## src/rtl/pwm_capture.sv

```systemverilog
// PWM receive-side capture: measures high time, period and 8-bit duty code of PWMIN.
// Optional glitch filter on the synchronized level: define PWM_CAPTURE_GLITCH_FILTER_EN.
module pwm_capture #(
    parameter int CNT_W    = 12,
    parameter int DSHIFT   = 3,
    parameter int FILT_LEN = 4
) (
    input  logic             CLK,
    input  logic             RSTN,
    input  logic             PWMIN,
    output logic [CNT_W-1:0] HIGH,
    output logic [CNT_W-1:0] PERIOD,
    output logic [7:0]       D,
    output logic             VALID,
    output logic             STUCK,
    output logic             ZERO
);

    localparam logic [CNT_W-1:0] CMAX = '1;

    typedef enum logic [1:0] {IDLE, ARMED, HI, LO} state_t;

    state_t           state, state_n;
    logic             s1, s2, lv, lvd;
    logic             rise, fall, settled;
    logic [CNT_W-1:0] pcnt, pcnt_n, hcnt, hcnt_n;
    logic             commit, tmo;

    always_ff @(posedge CLK) begin
        if (!RSTN) begin
            s1 <= 1'b0;
            s2 <= 1'b0;
        end else begin
            s1 <= PWMIN;
            s2 <= s1;
        end
    end

`ifdef PWM_CAPTURE_GLITCH_FILTER_EN
    localparam int FILL_MAX = 2 + FILT_LEN;
    localparam int FW       = $clog2(FILT_LEN + 1);

    logic [FW-1:0] fcnt;

    always_ff @(posedge CLK) begin
        if (!RSTN) begin
            lv   <= 1'b0;
            fcnt <= '0;
        end else if (s2 != lv) begin
            if (fcnt == FW'(FILT_LEN - 1)) begin
                lv   <= s2;
                fcnt <= '0;
            end else begin
                fcnt <= fcnt + 1'b1;
            end
        end else begin
            fcnt <= '0;
        end
    end
`else
    localparam int FILL_MAX = 2;

    assign lv = s2;
`endif

    // The level is only trusted once reset-cleared pipeline flops hold real samples,
    // otherwise a line that is high at release looks like a fresh low-to-high edge.
    localparam int FLW = $clog2(FILL_MAX + 1);

    logic [FLW-1:0] fill;

    always_ff @(posedge CLK) begin
        if (!RSTN) begin
            fill <= '0;
            lvd  <= 1'b0;
        end else begin
            lvd <= lv;
            if (fill != FLW'(FILL_MAX))
                fill <= fill + 1'b1;
        end
    end

    assign settled = (fill == FLW'(FILL_MAX));
    assign rise    = lv & ~lvd;
    assign fall    = ~lv & lvd;

    always_ff @(posedge CLK) begin
        if (!RSTN) begin
            state <= IDLE;
            pcnt  <= '0;
            hcnt  <= '0;
        end else begin
            state <= state_n;
            pcnt  <= pcnt_n;
            hcnt  <= hcnt_n;
        end
    end

    always_comb begin
        state_n = state;
        pcnt_n  = pcnt;
        hcnt_n  = hcnt;
        commit  = 1'b0;
        tmo     = 1'b0;
        case (state)
            IDLE: begin
                pcnt_n = '0;
                hcnt_n = '0;
                if (settled && !lv)
                    state_n = ARMED;
            end
            ARMED: begin
                if (rise) begin
                    state_n = HI;
                    pcnt_n  = CNT_W'(1);
                    hcnt_n  = CNT_W'(1);
                end
            end
            HI: begin
                if (pcnt == CMAX) begin
                    tmo     = 1'b1;
                    state_n = IDLE;
                end else begin
                    pcnt_n = pcnt + 1'b1;
                    if (fall)
                        state_n = LO;
                    else
                        hcnt_n = hcnt + 1'b1;
                end
            end
            LO: begin
                // A rise arriving together with the timeout still commits.
                if (rise) begin
                    commit  = 1'b1;
                    state_n = HI;
                    pcnt_n  = CNT_W'(1);
                    hcnt_n  = CNT_W'(1);
                end else if (pcnt == CMAX) begin
                    tmo     = 1'b1;
                    state_n = IDLE;
                end else begin
                    pcnt_n = pcnt + 1'b1;
                end
            end
            default: state_n = IDLE;
        endcase
    end

    function automatic logic [7:0] sat8(input logic [CNT_W-1:0] v);
        logic [CNT_W-1:0] sh;
        sh = v >> DSHIFT;
        return ((sh >> 8) != '0) ? 8'hFF : sh[7:0];
    endfunction

    always_ff @(posedge CLK) begin
        if (!RSTN) begin
            HIGH   <= '0;
            PERIOD <= '0;
            D      <= 8'h00;
            VALID  <= 1'b0;
            STUCK  <= 1'b0;
        end else begin
            VALID <= commit | tmo;
            if (commit) begin
                HIGH   <= hcnt;
                PERIOD <= pcnt;
                D      <= sat8(hcnt);
                STUCK  <= 1'b0;
            end else if (tmo) begin
                HIGH   <= lv ? CMAX : '0;
                PERIOD <= '0;
                D      <= lv ? 8'hFF : 8'h00;
                STUCK  <= 1'b1;
            end
        end
    end

    assign ZERO = (D == 8'h00);

endmodule

```

## config.mk

```make
export PLATFORM = asap7
export DESIGN_NAME = pwm_capture
export DESIGN_NICKNAME = d
export VERILOG_FILES = /design/src/rtl/pwm_capture.sv
export SDC_FILE = /design/constraint.sdc
export NUM_CORES = 1
export LEC_CHECK = 0
export ABC_AREA = 1
export BUFFER_PORTS_ARGS = -buffer_cell BUFx2_ASAP7_75t_R
export CORE_ASPECT_RATIO = 2
export CORE_MARGIN = 3
export CORE_UTILIZATION = 25
export CORNER = BC
export DETAILED_ROUTE_END_ITERATION = 10
export MAX_ROUTING_LAYER = M5
export PLACE_DENSITY = 0.55
export SLEW_MARGIN = 20
export SYNTH_ARGS = -nofsm -noshare
export SYNTH_HDL_FRONTEND = slang
export SYNTH_SLANG_ARGS = --single-unit
```

## constraint.sdc

```tcl
# times in ps, capacitances in fF
create_clock -name CLK -period 190 [get_ports CLK]
set_input_delay 28.5 -clock CLK [delete_from_list [all_inputs] [get_ports CLK]]
set_output_delay 28.5 -clock CLK [all_outputs]
set_load 1 [all_outputs]
```

Word-level counts from Yosys, hierarchy flattened
Index checks and enable logic that the tools add are counted.

Flip-flop bits (word level): 65. Input bits: 3. Logic and storage cells: 71.

Add/sub/neg operators: 3. Equal/unequal tests: 13. Multiplexer cells: 28. Bitwise operators: 6. Reductions and logical operators: 9.

Operators with widths (count): $mux 12 (10); $pmux 12 s4 (1); $pmux 12 s3 (1); $mux 8 (4); $add 12x1->12 const B (2); $eq 12x12->1 const B (1); $mux 2 (6); $ne 2x2->1 const B (5); $logic_not 8->1 (1); $pmux 2 s4 (1); $eq 2x2->1 const B (3); $ne 3x3->1 const B (2); $mux 1 (4); $reduce_and 4->1 (1); $reduce_or 2->1 (2); $not 1->1 (3); $reduce_and 3->1 (1); $add 2x1->2 const B (1); $and 1x1->1 (2); $eq 2x1->1 const B (1); $logic_not 2->1 (1); $ne 2x1->1 const B (1); $pmux 1 s2 (1); $reduce_bool 2->1 (1); 3 further kinds (3).

Depth between registers and ports, before layout
Gate-level depths: netlist (run 1).

Depth after elaboration: 6. Gate-level depth with buffers: 9. Depth with buffers taken out: 9.

Worst setup path after synthesis (run 1)
Ideal clock, no wire load.

Path type: flip-flop to flip-flop. Start: register pcnt[4]. End: register PERIOD[10]. Library setup time: 14.5 ps. Arrival: 187.9 ps. Data required time: 175.5 ps. Path slack: -12.4 ps. Stages on the path, launching flop included: 10. Buffers on the path: 2. Cell sequence: DFFHQNx1 -> NOR2x2 -> NAND2x2 -> NOR2x2 -> NAND2x2 -> OA21x2 -> BUFx6f -> NAND2x2 -> BUFx12f -> OAI21x1.

Cells in the longest elaborated chain, start to end: 5.

Ends and longest elaborated chain: start: declaration (RTL line 26) `logic [CNT_W-1:0] pcnt, pcnt_n, hcnt, hcnt_n;`; start signal: assignment (RTL line 94) `pcnt <= pcnt_n;`; $eq 12x12->1 * (RTL line 120, 138); $mux 1 * (RTL line 120, 138); $mux 1 (RTL line 133) `if (rise) begin`; $pmux 1 s2 * (RTL line 105) `case (state)`; $reduce_bool 2->1 (no line) *; end signal: assignment (RTL line 166) `PERIOD <= pcnt;`; end: declaration (RTL line 12) `output logic [CNT_W-1:0] PERIOD,`.

Mark *: on every way between the ends. The rest lies on a longest branch, timed or not. A chain may end at the register's enable or synchronous reset.

Worst setup path in the final report (run 1)
Start: register pcnt[1]. End: register D[5].

Cells in the longest elaborated chain, start to end: 5.

Ends and longest elaborated chain: $eq 12x12->1 * (RTL line 120, 138); $mux 1 * (RTL line 120, 138); $mux 1 (RTL line 133); $pmux 1 s2 * (RTL line 105); $reduce_bool 2->1 (no line) *; end signal: assignment (RTL line 167) `D <= sat8(hcnt);`; end signal: assignment (RTL line 172) `D <= lv ? 8'hFF : 8'h00;`; end: declaration (RTL line 13) `output logic [7:0] D,`.

Marks and branches as above.

==> results of run 1 <==
[flip-flops by register name (all words and copies together) (netlist names)]
signal / flops
HIGH: 12
PERIOD: 12
hcnt: 12
pcnt: 12
D: 8
fill: 2
state: 2
STUCK: 1
VALID: 1
lv: 1
lvd: 1
s1: 1
[stage by stage]
| step | std cells | utilization (%) |
|---|---|---|
| global placement | 682 | 30.1 |
| detailed placement | 682 | 30.1 |
| floorplan | 469 | - |
| CTS | 699 | 31.0 |
| finish | 703 | 31.4 |
| global route | 703 | 31.4 |
[cells in the final DEF, fill, tap and decap left out, drive strengths merged]
cell type,netlist,final
OAI21,28,28
AND5,1,1
BUF,27,106
OR2,2,2
OR4,1,1
NAND2,90,90
OA211,1,1
AND2,9,9
AOI21,47,47
OR5,11,11
NOR3,3,3
AOI211,1,1
DFFHQN,65,65
OA21,23,23
NAND3,3,3
AND3,8,8
XOR2,4,4
INV,72,73
AO21,31,31
NOR2,41,41
AND4,1,1
[power by group through the flow]
stage / Clock, mW / Combinational, mW / Sequential [mW]
finish: 0.420 / 0.508 / 0.567
global route: 0.444 / 0.529 / 0.568
CTS: 0.429 / 0.502 / 0.567
detailed placement: 0 / 0.499 / 0.586
global placement: 0 / 0.498 / 0.586
floorplan: 0 / 0.404 / 0.579
[cell usage after synthesis (all sizes together)]
library cell and n:
NAND3 3, AND2 9, OA211 1, NAND2 90
AND4 1, OAI21 28, OR4 1, INV 72
NOR3 3, AOI211 1, AO21 31, AND3 8
AOI21 47, OR5 11, NOR2 41, OR2 2
DFFHQN 65, BUF 27, XOR2 4, OA21 23
AND5 1
[worst reg2reg max path, stage delays in order, from the launching register on]
cell and delay (ps):
DFFHQNx1 47, NOR2x2 13, NAND2x2 17, NOR2x2 13, NAND2x2 9, OA21x2 29
BUFx6f 26, NAND2x2 11, AOI21x1 9
[cell families after synthesis]
logic type	count (synthesis)	synth area share, %
simple gates	170	29.8
compound gates	131	25.0
buf+inv	99	10.5
flops	65	33.6
xor+xnor	4	1.14
[final cells by class]
type / instances / area (sq um) / share of cell area [%]
multi-input cells: 305 / 32.3 / 46.9
repair buffers: 92 / 8.08 / 11.7
inverters: 72 / 3.25 / 4.71
clock inverters: 1 / 0.0729 / 0.106
flip-flops and latches: 65 / 19.0 / 27.5
well taps: 154 / 4.49 / 6.51
clock buffers: 14 / 1.78 / 2.58
[worst paths after layout]
| kind | from | end | cells after the start |
|---|---|---|---|
| worst min-delay path | PWMIN | s1 | 3 |
| worst max-delay path | pcnt[1] | D[5] | 8 |
| worst min register to register | PERIOD[2] | PERIOD[2] | 1 |
| worst max register to register | pcnt[1] | D[5] | 8 |
[timing repair]
item,in CTS,in global routing
pin swaps,0,12
gates resized for setup,0,6
setup buffers,1,3
gates cloned,0,1
hold endpoints to repair,1,0
endpoints found under the setup margin,8,38
hold buffers,1,0
[layer usage]
layer | track usage (%) | vias up
M7 | - | -
M6 | - | 0
M5 | 1.24 | 0
M4 | 1.30 | 25
M3 | 8.01 | 114
M2 | 6.28 | 2082
M1 | - | 1649
==> impl_metrics.yaml, run 1 <==
floorplan:
  io_pins: 38
  die_w_um: 16.6
  fp-row-count: 77
  floorplan.core_area_sq_um: 220
  dieHeight_um: 27.2
  dieArea_sq_um: 453
  start_util_pct: 25.6
synthesis:
  synthCells: 469
  synthTopCellsByArea: "DFFHQNx1 34%, NAND2x1 12%, AOI21x1 9.7%"
  yosys_warnings: 1
  synth_top_area_cell: "DFFHQNx1"
  synth_top_area_share_pct: 33.6
  seq_area_frac_synth_pct: 33.6
  syn-num-nets: 472
  synth_area_sq_um: 56.4
  yosysUniqueCellTypes: 29
  ys_ff_latch: 65
  syn_area_per_cell_sq_um: 0.120
setup_path:
  worstPathRequired_ps: 225
  cp_max_fo: 8
  crit_family: "simple AND/OR/NAND/NOR gates"
  max_stage_delay_ps: 47
  worst-path-buf-inv: 1
  cp-end-kind: "flip-flop"
  r2r_setup_slack_ps: 2
  crit_arrival_ps: 223
  crit_path_start_kind: "flip-flop"
  path_cells: "NOR2x2 > NAND2x2 > NOR2x2 > NAND2x2 > OA21x2 > BUFx6f > NAND2x2 > AOI21x1"
  path_class: "flip-flop to flip-flop"
  slowest_stage: "DFFHQNx1"
  cp_common_cell: "NAND2x2"
grt:
  grt_use_total_pct: 4.56
  grt_max_degree: 31
  grt_pass1_wl_mm: 2.02
  grt-ovfl-total: 0
  grt_pass1_vias: 3887
placement:
  dp_slack_ps: 1.39
  io_buffers: 37
  dp_hpwl_mm: 1.03
  globalplace.congestion: 0.602
  dpl_cell_area_sq_um: 66.3
cells_and_area:
  final_area_sq_um: 69.0
  num-nets-final: 548
  n_antenna_cell: 0
  synthToLayoutAreaGrowth_pct: 22.3
  nFillCells: 1061
  drive_above_1_share_pct: 33.9
min_path:
  hp-class: "input port to flip-flop"
timing:
  holdWs_ps: 4.52
  final.setup.tns_ps: 0
  slew_headroom_pct: 78.8
  setup_viol: 0
  fmax_mhz: 5330
  finClkSkew_ps: 3.49
  layout_min_cycle_time_ps: 188
  drv_slew: 0
  hold_viol: 0
  worstMarginPinSlew_ps: 67.8
  setup_ws_ps: 2.28
  finalCritPeriodShare_pct: 98.8
  rsz0062_at_grt: "yes"
clocking:
  worstSkewPairLatency_ps: 48
  cts_num_sinks: 65
  clk_pin_slew_worst_paths_ps: 18
  cts.htree.levels: 3
  clockBufferDepth: 2
  cts_root_buffer: "BUFx4"
  cts_buffers: 9
  tritoncts: "done"
route:
  wl_m4_um: 75
  antenna_left: 0
  top_layer: "M5"
  dr.pass1.iters: 4
  wl_m3_um: 706
  drc: 0
  drt_iter0_drc: 75
  finalWirelength_mm: 1.27
  vias: 3870
  wl_per_cell_um: 1.81
  wl_m2_um: 456
  viasPerCell: 5.50
power:
  switching_share_pct: 34.9
  p_seq_share_pct: 37.9
  max-vdd-ir-drop_v: 0.00614
  p_per_area_nw_per_um2: 21700
  intPower_mw: 0.974
  p_sw_mw: 0.521
  power_mw: 1.50
  power_frac_clock_pct: 28.1
  p_leak_nw: 47.5
  comb_power_share_pct: 34.0
outcome:
  status: "finished clean"
job:
  maxCapViolations: 0
(Power assumes the default switching activity.)
==> run 2, diff against run 1 <==
Settings changed: CTS_BUF_LIST set to BUFx8_ASAP7_75t_R.
==> run 2 against run 1 <==
Against the previous run: clock skew is 0.28 ps lower; critical endpoint is now hcnt[3]; first-iteration DRC count decreased by 47%; worst setup slack improved by 2.3 ps; largest power group unchanged; critical path type unchanged; sequential share of layout area is 0.16 points lower.
==> impl_metrics.yaml, run 2 (synthesis gave the netlist of run 1 again) <==
outcome:
  status: "finished clean"
cells_and_area:
  mostFrequentLayoutCell: "INVx1"
  nFillCells: 1060
  final_area_sq_um: 69.4
  n_antenna_cell: 0
  final_cells: 703
  multi_input_area_sq_um: 32.3
  num-nets-final: 548
  synthToLayoutAreaGrowth_pct: 23.0
  mostFrequentLayoutCells: "68 x INVx1, 63 x NAND2x1, 62 x DFFHQNx1, 47 x AOI21x1, 46 x BUFx3"
  final_core_util_pct: 31.5
  drive_above_1_share_pct: 33.5
  final-seq-area_sq_um: 19.0
route:
  drt_iter0_drc: 40
  vias: 3864
  viasPerCell: 5.50
  finalWirelength_mm: 1.27
  dr.pass1.iters: 2
  antenna_left: 0
  drc: 0
  wl_per_cell_um: 1.81
floorplan:
  start_util_pct: 25.6
  fp-row-count: 77
  io_pins: 38
  dieArea_sq_um: 453
  floorplan.core_area_sq_um: 220
  dieHeight_um: 27.2
  die_w_um: 16.6
setup_path:
  cp-end-kind: "flip-flop"
  worst-path-buf-inv: 2
  path_cells: "NOR2x2 > BUFx3 > AND2x2 > NAND2x2 > OAI21x1 > AOI21x1 > BUFx3 > NAND2x1 > AOI21x1"
  crit_path_start_kind: "flip-flop"
  crit_family: "simple AND/OR/NAND/NOR gates"
  path_class: "flip-flop to flip-flop"
  max_stage_delay_ps: 46
  r2r-start: "pcnt[1]"
  critPathLaunch: "pcnt[1]"
  crit_arrival_ps: 215
  cp_max_fo: 5
  slowest_stage: "DFFHQNx1"
  worstPathRequired_ps: 219
timing:
  setup_ws_ps: 4.57
  worstMarginPinSlew_ps: 67.9
  layout_min_cycle_time_ps: 185
  finClkSkew_ps: 3.20
  fmax_mhz: 5390
  setup_viol: 0
  final.setup.tns_ps: 0
  finalCritPeriodShare_pct: 97.6
  rsz0062_at_grt: "yes"
  hold_viol: 0
  drv_slew: 0
  slew_headroom_pct: 78.8
clocking:
  cts_num_sinks: 65
  clk_pin_slew_worst_paths_ps: 13
  cts_root_buffer: "BUFx8"
  tritoncts: "done"
  cts.htree.levels: 3
  cts_buffers: 9
  clockBufferDepth: 2
  worstSkewPairLatency_ps: 42
placement:
  dpl_cell_area_sq_um: 66.3
  io_buffers: 37
  dp.cells: 682
  globalplace.congestion: 0.602
  dp_hpwl_mm: 1.03
  dp_slack_ps: 1.39
grt:
  grt_max_degree: 31
  grt_pass1_wl_mm: 2.01
  grt_use_total_pct: 4.54
  grt_pass1_vias: 3896
  grt-ovfl-total: 0
job:
  maxCapViolations: 0
power:
  p_leak_nw: 47.9
  max-vdd-ir-drop_v: 0.00792
  p_per_area_nw_per_um2: 22600
min_path:
  min_from: "PWMIN"
  hp-class: "input port to flip-flop"
==> run 2: cell type report <==
class	count	share of cell area [%]
clock buffer	12	3.03
multi-input combinational	305	46.5
tap	154	6.47
clock inverter	3	0.294
sequential	65	27.4
timing repair buffer	92	11.6
inverter	72	4.69
==> run 2: path summary, 6_finish.rpt <==
path                                  end  slack (ps)  depth (start not counted)
worst max register to register    hcnt[3]           5                          9
worst min register to register  PERIOD[2]          35                          1
worst min-delay path                   s1          12                          3
worst max-delay path              hcnt[3]           5                          9
==> run 2: power breakdown <==
group / leakage [nW] / internal [mW] / total (mW) / switching, mW
clock network: 1.96 / 0.291 / 0.489 / 0.198
logic: 35.1 / 0.196 / 0.507 / 0.310
registers: 10.8 / 0.551 / 0.570 / 0.0192
==> run 2: tightest hold or removal path, delay by kind of cell <==
family / cells / cell delay (ps)
and+or+nand+nor: 1 / 12
buffers and inverters: 2 / 23
==> run 2: routing by layer <==
layer  wire, um  global-route usage (%)  vias to the layer above
M3          707                    7.98                      106
M4           77                    1.30                       24
M1            -                       -                     1649
M6            0                       -                        0
M2          453                    6.24                     2085
M7            0                       -                        -
M5           31                    1.24                        0
==> run 2: stage by stage <==
| step | total power [mW] | hold WS, ps |
|---|---|---|
| 6_report | 1.57 | 11.7 |
| 5_1_grt | 1.61 | 11.7 |
| 4_1_cts | 1.57 | 9.34 |
| 3_5_place_dp | 1.09 | 35.0 |
| 3_3_place_gp | 1.08 | 34.8 |
| 2_1_floorplan | 0.984 | 30.7 |
==> run 2: repair_timing <==
action                                  4_1_cts  5_1_grt
resized for setup                             0        5
hold buffers                                  1        0
hold endpoints to repair                      1        0
setup buffers                                 0        4
endpoints found under the setup margin        0       36
